$ cat src/rtl/add_pg_pipe.sv
// add_pg_pipe: pipelined group propagate/generate adder/subtractor.
//
// Computes val1 + val2 + carry_in (sub=0) or val1 - val2 with carry_in as an
// inverted borrow-in (sub=1). The word is split into STAGES equal slices and
// each pipeline stage resolves one slice from the carry registered by the
// stage before it. Input and output use valid/ready handshakes, and a stage
// may load whenever it is empty or the stage after it is moving.
//
// Ports:
//   clk, rst_n            clock, asynchronous active-low reset
//   in_valid / in_ready   operand beat handshake
//   val1, val2            operands (WIDTH bits)
//   carry_in, sub         carry/borrow in, 0 = add / 1 = subtract
//   out_valid / out_ready result beat handshake
//   val_out               sum or difference (WIDTH bits)
//   carry_out             carry out of the MSB (1 = no borrow when subtracting)
//   overflow              signed two's-complement overflow
//   zero                  val_out == 0
//   prop_out, gen_out     word-level group propagate / generate
module add_pg_pipe #(
  parameter int WIDTH  = 32,
  parameter int STAGES = 2
) (
  input  logic             clk,
  input  logic             rst_n,
  input  logic             in_valid,
  output logic             in_ready,
  input  logic [WIDTH-1:0] val1,
  input  logic [WIDTH-1:0] val2,
  input  logic             carry_in,
  input  logic             sub,
  output logic             out_valid,
  input  logic             out_ready,
  output logic [WIDTH-1:0] val_out,
  output logic             carry_out,
  output logic             overflow,
  output logic             zero,
  output logic             prop_out,
  output logic             gen_out
);

  localparam int SW  = WIDTH / STAGES;
  localparam int MSB = WIDTH - 1;

  // Index k of each *_pipe array is what stage k consumes; index k+1 is
  // what stage k has registered. Operands are not needed past the last stage.
  logic [STAGES-1:0][WIDTH-1:0] a_pipe;
  logic [STAGES-1:0][WIDTH-1:0] b_pipe;
  logic [STAGES:0][WIDTH-1:0]   s_pipe;
  logic [STAGES:0]              c_pipe;
  logic [STAGES:0]              p_pipe;
  logic [STAGES:0]              g_pipe;
  logic [STAGES:0]              v_pipe;
  logic [STAGES-1:0]            rdy;
  logic [WIDTH-1:0]             s_last_d;
  logic                         last_ld;
  logic                         zero_d, zero_q;
  logic                         ovf_d, ovf_q;

  // Effective operands: subtraction is a + ~b + ~borrow. The running P/G
  // starts at the identity (P=1, G=0) so prop/gen never see c0.
  assign a_pipe[0] = val1;
  assign b_pipe[0] = val2 ^ {WIDTH{sub}};
  assign s_pipe[0] = '0;
  assign c_pipe[0] = carry_in ^ sub;
  assign p_pipe[0] = 1'b1;
  assign g_pipe[0] = 1'b0;
  assign v_pipe[0] = in_valid;

  // ready_k = ~valid_k | ready_k+1, unrolled so each ready depends only on
  // out_ready and the valid bits: stage k can move unless every stage from
  // k to the output is full and the consumer is stalled.
  always_comb begin : ready_chain
    logic all_v;
    all_v = 1'b1;
    rdy   = '0;
    for (int k = STAGES - 1; k >= 0; k--) begin
      all_v  = all_v & v_pipe[k+1];
      rdy[k] = out_ready | ~all_v;
    end
  end

  assign in_ready = rdy[0];

  for (genvar k = 0; k < STAGES; k++) begin : g_stg
    localparam int LO = k * SW;

    logic [WIDTH-1:0] s_d, s_q;
    logic             c_d, c_q;
    logic             p_d, p_q;
    logic             g_d, g_q;
    logic             vld_d, vld_q;
    logic             ld;

    // Stage k: resolve slice k from the incoming carry; the slice carry-out
    // comes from the slice group P/G rather than the internal bit ripple.
    always_comb begin
      logic cc, pi, gi, sp, sg;
      s_d = s_pipe[k];
      cc  = c_pipe[k];
      sp  = 1'b1;
      sg  = 1'b0;
      pi  = 1'b0;
      gi  = 1'b0;
      for (int i = 0; i < SW; i++) begin
        pi           = a_pipe[k][LO+i] ^ b_pipe[k][LO+i];
        gi           = a_pipe[k][LO+i] & b_pipe[k][LO+i];
        s_d[LO+i]    = pi ^ cc;
        cc           = gi | (pi & cc);
        sg           = gi | (pi & sg);
        sp           = sp & pi;
      end
      c_d   = sg | (sp & c_pipe[k]);
      p_d   = sp & p_pipe[k];
      g_d   = sg | (sp & g_pipe[k]);
      ld    = rdy[k] & v_pipe[k];
      vld_d = rdy[k] ? v_pipe[k] : vld_q;
    end

    // Data only moves with a real beat, so a stalled or drained output holds.
    always_ff @(posedge clk or negedge rst_n) begin
      if (!rst_n) begin
        vld_q <= 1'b0;
        s_q   <= '0;
        c_q   <= 1'b0;
        p_q   <= 1'b0;
        g_q   <= 1'b0;
      end else begin
        vld_q <= vld_d;
        if (ld) begin
          s_q <= s_d;
          c_q <= c_d;
          p_q <= p_d;
          g_q <= g_d;
        end
      end
    end

    assign s_pipe[k+1] = s_q;
    assign c_pipe[k+1] = c_q;
    assign p_pipe[k+1] = p_q;
    assign g_pipe[k+1] = g_q;
    assign v_pipe[k+1] = vld_q;

    if (k < STAGES - 1) begin : g_pass
      logic [WIDTH-1:0] a_q, b_q;

      always_ff @(posedge clk or negedge rst_n) begin
        if (!rst_n) begin
          a_q <= '0;
          b_q <= '0;
        end else if (ld) begin
          a_q <= a_pipe[k];
          b_q <= b_pipe[k];
        end
      end

      assign a_pipe[k+1] = a_q;
      assign b_pipe[k+1] = b_q;
    end else begin : g_last
      assign s_last_d = s_d;
    end
  end

  // Final stage: zero and overflow need the complete result word.
  assign last_ld = rdy[STAGES-1] & v_pipe[STAGES-1];

  always_comb begin
    zero_d = (s_last_d == '0);
    ovf_d  = (a_pipe[STAGES-1][MSB] == b_pipe[STAGES-1][MSB]) &
             (s_last_d[MSB] != a_pipe[STAGES-1][MSB]);
  end

  always_ff @(posedge clk or negedge rst_n) begin
    if (!rst_n) begin
      zero_q <= 1'b0;
      ovf_q  <= 1'b0;
    end else if (last_ld) begin
      zero_q <= zero_d;
      ovf_q  <= ovf_d;
    end
  end

  assign out_valid = v_pipe[STAGES];
  assign val_out   = s_pipe[STAGES];
  assign carry_out = c_pipe[STAGES];
  assign prop_out  = p_pipe[STAGES];
  assign gen_out   = g_pipe[STAGES];
  assign zero      = zero_q;
  assign overflow  = ovf_q;

endmodule

$ cat config.mk
export PLATFORM = asap7
export DESIGN_NAME = add_pg_pipe
export DESIGN_NICKNAME = d
export VERILOG_FILES = /design/src/rtl/add_pg_pipe.sv
export SDC_FILE = /design/constraint.sdc
export NUM_CORES = 1
export LEC_CHECK = 0
export ABC_AREA = 1
export BUFFER_PORTS_ARGS = -buffer_cell BUFx4_ASAP7_75t_R
export CAP_MARGIN = 20
export CORE_MARGIN = 2
export CORE_UTILIZATION = 60
export CORNER = TC
export DETAILED_ROUTE_END_ITERATION = 6
export PLACE_DENSITY = 0.91
export SETUP_SLACK_MARGIN = 40.0
export SKIP_CTS_REPAIR_TIMING = 1
export SLEW_MARGIN = 10
export SYNTH_ARGS = -nofsm -noshare
export SYNTH_HDL_FRONTEND = slang
export SYNTH_SLANG_ARGS = --single-unit
$ cat constraint.sdc
# times in ps, capacitances in fF
create_clock -name clk -period 1725 [get_ports clk]
set_clock_uncertainty 20 [all_clocks]
set_input_delay 345 -clock clk [delete_from_list [all_inputs] [get_ports clk]]
set_output_delay 345 -clock clk [all_outputs]
set_load 2 [all_outputs]
==> run metrics, run 1 <==
Final TNS setup 0 ps; final setup vio count 0; TritonCTS clock tree built; Yosys top cell area share 42.03%; Hold Slack 38.14 ps; largest net degree at the start of global routing 91; P_leak 59.81 nW; hpwl dp 1306 um; DIE HEIGHT approximately 16 um; CTS Buffer Depth 2; synth top area cells DFFASRHQNx1, NOR2x1, AO21x1; drt first-iter violations 158; area leader, netlist DFFASRHQNx1; crit-path leading delay family adder cells; clk sinks 90; core area 131.0 um^2; synthesized area 81.17 um^2; share of layout cells above drive strength 1 a little over a fifth; register area share after synthesis 42.03%; crit end category register; worst-path fanout max 33; Finished Layout Cells 880; Startpoint Class input port; global-route usage over all layers 8.020%; global-route wire length before repair 2610 um; worst setup path class input port to register; fin nets 891; H-tree lvl count 3; RSZ-0062 raised after global routing no; fmax 892.5 MHz; status completed; flops & latches, synth 90; root buffer cell BUFx4; # IOs 109; class of the worst hold path register to register; DR vias 5539; buffers added on ports 108; max_cap viols 0; CP dominant cell by count FAx1; Die X between 15 and 20 um; Die ar. 244.3 um^2; min cycle time layout between 1000 and 1500 ps; DR DRC count 0; WP data arrival approximately 1100 ps; number of global-route vias before repair 5228; Worst-Margin Slew 256.7 ps; pwr dens 2286 nW/um^2; final WL ~1600 um; Unique masters post-synth 27; Worst-Skew Late Latency 65 ps; Routed WL per cell about 1.8 um; cts bufs inserted 9; Clock transition at path regs 29 ps; Vias per Instance 6.294; Avg Cell Area, Syn 0.1351 um^2; area grow syn2layout 21.61%; largest stage delay on the critical path 50 ps; Yosys Warn Count 1; final critical-path share of the clock period 64.96%; row count 42; GR Overflow Total 0; Slew Viols, Final 0; Final ANT Viol Nets 0; starting density of the core 61.94%; cell count after synthesis 601; RD Place Congestion 0.5714; VDD IR max 871.1 uV; placed insts 864; slowest CP cell BUFx4; drt first pass iters 4; Slew HR 19.79%; final hold violations 0; worst path buffer plus inverter count 14; Antenna Cells 0; Req. time, crit path between 1500 and 2000 ps
sequential cells by signal, indices dropped and copies added, names as in the netlist:
register,cells
carry_out,1
g_stg.c_q,1
g_stg.g_pass.a_q,16
g_stg.g_pass.b_q,16
g_stg.g_q,1
g_stg.p_q,1
g_stg.s_q,16
g_stg.vld_q,1
gen_out,1
out_valid,1
overflow,1
prop_out,1
val_out,32
zero,1
cells in the final DEF, fill, tap and decap left out:
| cell type | Yosys | layout |
|---|---|---|
| NAND3x1 | 1 | 1 |
| BUFx10 | 0 | 1 |
| INVx4 | 0 | 1 |
| BUFx3 | 0 | 2 |
| OR3x1 | 4 | 4 |
| BUFx4 | 0 | 117 |
| INVx2 | 1 | 1 |
| OA21x2 | 1 | 1 |
| OR4x1 | 8 | 8 |
| OAI22x1 | 6 | 6 |
| NAND2x1 | 12 | 12 |
| AO21x2 | 1 | 1 |
| OR5x1 | 8 | 8 |
| INVx5 | 0 | 3 |
| NOR2x1 | 111 | 111 |
| OAI21x1 | 8 | 8 |
| CKINVDCx5p33 | 0 | 1 |
| AOI22x1 | 6 | 6 |
| INVx3 | 0 | 1 |
| AO21x1 | 89 | 89 |
| XNOR2x2 | 3 | 3 |
| AND3x1 | 1 | 1 |
| AOI21x1 | 11 | 11 |
| OA22x2 | 1 | 1 |
| DFFASRHQNx1 | 90 | 90 |
| TIEHIx1 | 1 | 90 |
| AO22x1 | 8 | 8 |
| INVx1 | 140 | 140 |
| XOR2x2 | 35 | 35 |
| AND2x2 | 5 | 5 |
| FAx1 | 30 | 30 |
through the flow:
stage / total power [mW] / instance area, um^2 / worst slack, ps / utilization (%)
2_1_floorplan: 0.1608 / 85.06 / 585.8 / -
3_3_place_gp: 0.1890 / 96.80 / 549.6 / 73.87
3_5_place_dp: 0.1912 / 96.80 / 530.9 / 73.87
4_1_cts: 0.2265 / 98.71 / 599.4 / 75.32
5_1_grt: 0.2346 / 98.71 / 564.5 / 75.32
6_report: 0.2257 / 98.71 / 604.5 / 75.32
kinds of logic (layout without fill, tap and decap cells):
group | Yosys count | in the layout | share of synthesized area, %
compound gates | 131 | 131 | 16.20
xor+xnor | 38 | 38 | 7.509
fa+ha+maj | 30 | 30 | 7.544
buf+inv | 161 | 267 | 9.969
flops | 90 | 90 | 42.03
other cells | 1 | 90 | 0.05389
simple gates | 150 | 150 | 16.69
worst paths after layout:
path,start,end,slack [ps],cells after the start
min,carry_out$_DFFE_PN0P_,carry_out$_DFFE_PN0P_,38,1
max reg2reg,g_stg[0].c_q$_DFFE_PN0P_,zero$_DFFE_PN0P_,811,33
min reg2reg,carry_out$_DFFE_PN0P_,carry_out$_DFFE_PN0P_,38,1
max in group asynchronous,rst_n,g_stg[0].g_pass.a_q[24]$_DFFE_PN0P_,1325,1
min in group asynchronous,rst_n,val_out[21]$_DFFE_PN0P_,281,1
max,sub,g_stg[0].s_q[15]$_DFFE_PN0P_,605,32
layout make-up:
type | count | area, um^2
fillers | 667 | 32.34
clock inverters | 6 | 0.7873
clock buffers | 10 | 1.123
tie cells | 90 | 3.937
repair buffers | 110 | 11.20
inverters | 141 | 6.182
well taps | 84 | 2.449
multi-input cells | 349 | 38.91
flip-flops and latches | 90 | 34.12
routing by layer:
layer / GRT usage, % / wire (um)
M5: 2.720 / 77
M4: 3.099 / 217
M6: 0 / 0
M3: 15.19 / 735
M2: 18.48 / 552
M7: 0 / 0
worst register-to-register path, delay by kind of cell, from the launching register on:
family	cells	stage delay, ps
AOI/OAI and AO/OA	1	14
adders and majority gates	15	409
buffers and inverters	14	260
DFF	1	70
and+or+nand+nor	3	118
report_power, final:
part	internal, mW	switching (mW)
logic	0.0504	0.0517
clock network	0.0139	0.0224
registers	0.0738	0.0134
cell usage after synthesis:
master / instances
OAI22x1: 6
INVx2: 1
OAI21x1: 8
OA21x2: 1
BUFx12f: 2
FAx1: 30
OA22x2: 1
AND3x1: 1
AOI22x1: 6
DFFASRHQNx1: 90
AND2x2: 5
OR5x1: 8
XNOR2x2: 3
AOI21x1: 11
INVx1: 140
AO22x1: 8
AO21x1: 89
NAND3x1: 1
BUFx2: 17
AO21x2: 1
TIEHIx1: 1
OR4x1: 8
XOR2x2: 35
OR3x1: 4
NAND2x1: 12
BUFx6f: 1
NOR2x1: 111
No activity file was read; power rests on OpenSTA's default activity.
==> inputs of run 2 (changes only) <==
CORE_UTILIZATION = 52   (was 60)
PLACE_DENSITY = 0.84   (was 0.91)
clock period = 960 ps   (was 1725 ps; I/O delays follow)
==> run 2 against run 1 <==
Cell count grew 1.1%. Non-clock buffer count grew 5. Sequential power grew 79%. Setup slack lost 540 ps. Via count shrank 3.2%. Core utilization shrank 9.6 points. Worst hold slack gained 0.69 ps. Flip-flop and latch count is the same. Cell area grew 0.49%. Largest power group unchanged. Count of clock-buffer cells in the layout grew 2. Clock power grew 85%. Highest routed layer unchanged. Routed wire length shrank 2.6%.
==> run metrics, run 2 (synthesized netlist as in run 1, its figures left out) <==
status completed; drt first pass iters 3 (-1); clock share of power 16.4% (+0.3 points); fin nets 896 (+0.56%); VDD IR max 1114 uV (+28%); H-tree lvl count 3 (unchanged); placed insts 872 (+0.93%); Die ar. 272.0 um^2 (+11%); final hold violations 0 (unchanged); GR Overflow Total 0 (unchanged); CTS Buffer Depth 2 (unchanged); Vias per Instance 6.021 (-4.3%); number of global-route vias before repair 5044 (-3.5%); crit end category register; Filler cells 796 (+19%); worst-path fanout max 2 (-94%); Final TNS setup 0 ps (unchanged); Hold Crit Endpoint zero$_DFFE_PN0P_; R2R Setup Slk 65 ps (-746 ps); RSZ-0062 raised after global routing yes; RD Place Congestion 0.6121 (+7.1%); Req. time, crit path 982 ps (-769 ps); min cycle time layout 894.9 ps; Worst-Skew Late Latency 65 ps (about the same); buffers added on ports 108 (unchanged); hpwl dp 1292 um (-1.1%); WP data arrival 917 ps (-229 ps); Final ANT Viol Nets 0 (unchanged); reg2reg path depth 33 (unchanged); Routed WL per cell 1.733 um (-3.7%); Clock transition at path regs 27 ps (-2 ps); worst setup path class register to register; Finished Layout Cells 890 (+1.1%); Hold Slack 38.82 ps (+0.6867 ps); combinational power share 45.3% (about the same); slowest CP cell DFFASRHQNx1; commonest non-fill, non-tap cell in the layout INVx1; row count 45 (+7.1%); multi-input logic area 38.91 um^2 (unchanged); share of layout cells above drive strength 1 22.38% (+0.64 points); hold wc startpoint zero$_DFFE_PN0P_; max reg flops 32 (unchanged); Internal Power 255.1 uW (+85%); largest stage delay on the critical path 71 ps (+21 ps); sw frac 37.50% (-1.3 points); starting density of the core 53.79% (-8.2 points); DIE HEIGHT 16.49 um (+5.5%); TritonCTS clock tree built; clk sinks 90 (unchanged); fmax 1117 MHz; Switch Pwr 153.1 uW (+75%); global-route wire length before repair 2515 um (-3.6%); root buffer cell BUFx4; most frequent cells in the layout INVx1, BUFx4, NOR2x1; Worst-Margin Slew 232.5 ps (-24.21 ps); drt first-iter violations 185 (+17%); Startpoint Class register; Seq pwr share 38.3% (-0.3 points); final setup vio count 0 (unchanged); pre-CTS setup slack -6.744 ps (-537.6 ps); PnR Total Power 408.2 uW (+81%); Slew Viols, Final 0 (unchanged); Slew HR 27.35% (+7.6 points); max_cap viols 0 (unchanged); Hold Crit Depth 1 (unchanged); Antenna Cells 0 (unchanged); r2r startpoint g_stg[0].c_q$_DFFE_PN0P_; DR vias 5359 (-3.2%); Die X 16.49 um (+5.5%); Seq. cell area 34.12 um^2 (unchanged); core area 150.9 um^2 (+15%); pwr dens 4115 nW/um^2 (+80%); global-route usage over all layers 7.145% (-0.87 points); fin worst setup slack 65.07 ps (-539.4 ps); largest net degree at the start of global routing 91 (unchanged); # IOs 109 (unchanged); final WL 1542 um (-2.6%); area grow syn2layout 22.20%; class of the worst hold path register to register; cts bufs inserted 9 (unchanged); Worst R2R End zero$_DFFE_PN0P_; final critical-path share of the clock period 93.22%; P_leak 60.50 nW (+1.2%); CP dominant cell by count FAx1; DR DRC count 0 (unchanged)
==> run 2: changes by cell type in the layout (fill, tap and decap cells not counted) <==
cell and delta:
BUFx3 +5, INVx5 -3, INVx1 -2, INVx2 +2, BUFx10 +1, BUFx8 +1, CKINVDCx5p33 -1, INVx4 +1
==> run 2: power groups by stage <==
stage	Combinational [mW]	Sequential, mW	Clock [mW]
floorplan	0.133	0.156	0
global placement	0.182	0.159	0
detailed placement	0.184	0.159	0
CTS	0.185	0.157	0.0675
global route	0.196	0.158	0.0707
finish	0.185	0.156	0.0671
==> run 2: critical path, delay by kind of cell, from the launching register on <==
| kind | cells | cell delay (ps) |
|---|---|---|
| buf+inv | 14 | 247 |
| simple gates | 3 | 119 |
| compound gates | 1 | 13 |
| fa+ha+maj | 15 | 399 |
| flops | 1 | 71 |
==> run 2: area by class of cell <==
cell class | instances | share of cell area (%)
Multi-Input combinational cell | 349 | 39.23
Sequential cell | 90 | 34.40
Timing Repair Buffer | 115 | 11.73
Inverter | 141 | 6.262
Tie cell | 90 | 3.969
Tap cell | 90 | 2.646
Clock buffer | 12 | 1.514
Clock inverter | 3 | 0.2499
==> run 2: worst max-delay path by stage <==
stage	start	to	slack, ps	cells after the start
CTS	g_stg[0].c_q$_DFFE_PN0P_	zero$_DFFE_PN0P_	46	33
floorplan	sub	g_stg[0].s_q[15]$_DFFE_PN0P_	4	34
global route	g_stg[0].c_q$_DFFE_PN0P_	zero$_DFFE_PN0P_	18	33
detailed placement	sub	g_stg[0].s_q[15]$_DFFE_PN0P_	-7	32
finish	g_stg[0].c_q$_DFFE_PN0P_	zero$_DFFE_PN0P_	65	33
global placement	sub	g_stg[0].s_q[15]$_DFFE_PN0P_	7	32
==> run 2: metrics by stage <==
step           instance area [um^2]  utilization, %
2_1_floorplan                 85.19               -
3_3_place_gp                  97.16           64.39
3_5_place_dp                  97.16           64.39
4_1_cts                       98.91           65.55
5_1_grt                       99.19           65.73
6_report                      99.19           65.73
==> run 2: routing by layer <==
layer / up-vias / share of wire (%) / global-route usage (%) / routed length [um]
M1: 2083 / - / - / -
M7: - / 0 / 0 / 0
M5: 0 / 6.4 / 3.259 / 98
M4: 77 / 13 / 2.690 / 196
M6: 0 / 0 / 0 / 0
M2: 2828 / 37 / 17.06 / 577
M3: 371 / 43 / 12.41 / 669
==> inputs of run 3 (changes only) <==
CELL_PAD_IN_SITES_DETAIL_PLACEMENT = 2   (was not set)
CELL_PAD_IN_SITES_GLOBAL_PLACEMENT = 2   (was not set)
CORE_UTILIZATION = 34   (was 52)
==> run 3 against run 2 <==
Largest power group unchanged. Routed wire length rose by 26%. Global-route usage down 0.92 points. Critical endpoint unchanged. Largest cell class unchanged. Via count grew 2.4%. Die area is 39% higher. Sequential share of layout area is 0.68 points lower.
==> run metrics, run 3 (synthesized netlist as in run 1, its figures left out) <==
status completed; r2r startpoint g_stg[0].g_pass.a_q[16]$_DFFE_PN0P_; worst setup path class register to register; M3 Use GR 11.67% (-0.74 points); final setup vio count 0 (unchanged); final WL 1938 um (+26%); global-route usage over all layers 6.223% (-0.92 points); buffers added on ports 108 (unchanged); commonest non-fill, non-tap cell in the layout INVx1; most frequent cells in the layout INVx1, BUFx4, NOR2x1; M4 Usage GRT 2.143% (-0.55 points); CTS Buffer Depth 2 (unchanged); GR Overflow Total 0 (unchanged); PnR Total Power 416.2 uW (+2.0%); WP data arrival 932 ps (+15 ps); slowest CP cell DFFASRHQNx1; Worst-Skew Late Latency 70 ps (+5 ps); hpwl dp 1587 um (+23%); Die ar. 378.3 um^2 (+39%); final hold violations 0 (unchanged); Crit. Startpoint g_stg[0].g_pass.a_q[16]$_DFFE_PN0P_; pwr dens 4113 nW/um^2 (about the same); global-route M2 utilization 14.05% (-3.0 points); largest stage delay on the critical path 71 ps (about the same); TritonCTS clock tree built; VDD IR max 1253 uV (+12%); Worst-Margin Slew 280.6 ps (+48.15 ps); Die X 19.45 um (+18%); H-tree lvl count 3 (unchanged); worst path buffer plus inverter count 14 (unchanged); share of layout cells above drive strength 1 23.08% (+0.70 points); fin nets 901 (+0.56%); Hold Slack 38.17 ps (-0.6504 ps); CP dominant cell by count FAx1; starting density of the core 34.88% (-19 points); cts bufs inserted 9 (unchanged); row count 56 (+24%); max reg flops 32 (unchanged); P_leak 61.06 nW (+0.92%); Routed WL per cell 2.111 um (+22%); final critical-path share of the clock period 94.46% (+1.2 points); RD Place Congestion 0.5453 (-11%); fmax 1103 MHz (-1.3%); Final TNS setup 0 ps (unchanged); largest net degree at the start of global routing 91 (unchanged); Clock transition at path regs 32 ps (+6 ps); Antenna Cells 0 (unchanged); area grow syn2layout 24.66%; max_cap viols 0 (unchanged); crit-path leading delay family adder cells; RSZ-0062 raised after global routing yes; min cycle time layout 906.9 ps (+11.93 ps); drt first pass iters 4 (+1); Filler cells 1493 (+88%); Seq. cell area 34.12 um^2 (unchanged); Slew HR 12.30% (-15 points); global-route wire length before repair 3053 um (+21%); class of the worst hold path register to register; Vias per Instance 5.977 (-0.73%); DR DRC count 0 (unchanged); drt first-iter violations 150 (-19%); # IOs 109 (unchanged); root buffer cell BUFx4; DR vias 5487 (+2.4%); Req. time, crit path 985 ps (+3 ps); hold wc startpoint zero$_DFFE_PN0P_; worst-path fanout max 3 (+1); DIE HEIGHT 19.45 um (+18%); core area 232.7 um^2 (+54%); GRT Max-Usage Layer M2; Startpoint Class register; number of global-route vias before repair 5668 (+12%); crit end category register; Slew Viols, Final 0 (unchanged); clk sinks 90 (unchanged); Final ANT Viol Nets 0 (unchanged); multi-input logic area 38.91 um^2 (unchanged)
[run 3: cell count changes in the layout (fill, tap and decap cells not counted), sizes merged]
cell | before | now
BUF | 127 | 129
CKINVDC | 0 | 4
[run 3: routing by layer]
metal	up-vias	wire length (um)
M7	-	0
M6	0	0
M3	193	886
M4	83	121
M2	3116	811
M1	2095	-
M5	0	119
[run 3: per-stage QoR]
stage	setup WS, ps	cells	utilization [%]	area [um^2]
CTS	25.25	912	43.22	100.6
detailed placement	-27.60	896	42.11	97.98
global route	-2.477	918	43.48	101.2
finish	53.14	918	43.48	101.2
global placement	1.809	896	42.11	97.98
floorplan	4.150	690	-	85.19
[run 3: report_power, final]
part           switching [mW]  leakage (nW)  internal (mW)  total (mW)
sequential             0.0240          15.3          0.132       0.156
combinational          0.0970          43.6         0.0931       0.190
clock                  0.0468          2.15         0.0227      0.0696
[run 3: worst paths after layout]
| kind | to | slack, ps | cells after the start |
|---|---|---|---|
| max | zero$_DFFE_PN0P_ | 53 | 33 |
| min | zero$_DFFE_PN0P_ | 38 | 1 |
| max reg2reg | zero$_DFFE_PN0P_ | 53 | 33 |
| min reg2reg | zero$_DFFE_PN0P_ | 38 | 1 |
| max in group asynchronous | g_stg[0].g_pass.b_q[20]$_DFFE_PN0P_ | 712 | 1 |
| min in group asynchronous | g_stg[0].s_q[0]$_DFFE_PN0P_ | 131 | 1 |
[run 3: area by class of cell]
type,count,share of cell area (%)
Inverter,141,6.153
Multi-Input combinational cell,349,38.46
Sequential cell,90,33.72
Timing Repair Buffer,120,11.99
Tap cell,112,3.228
Tie cell,90,3.890
Clock inverter,7,1.657
Clock buffer,9,0.9078
[run 3: worst register-to-register path: cells and delay by family, from the launching register on]
family          cells  stage delay [ps]
compound gates      1               13
buf+inv            14              251
simple gates        3              120
flops               1               71
fa+ha+maj          15              408
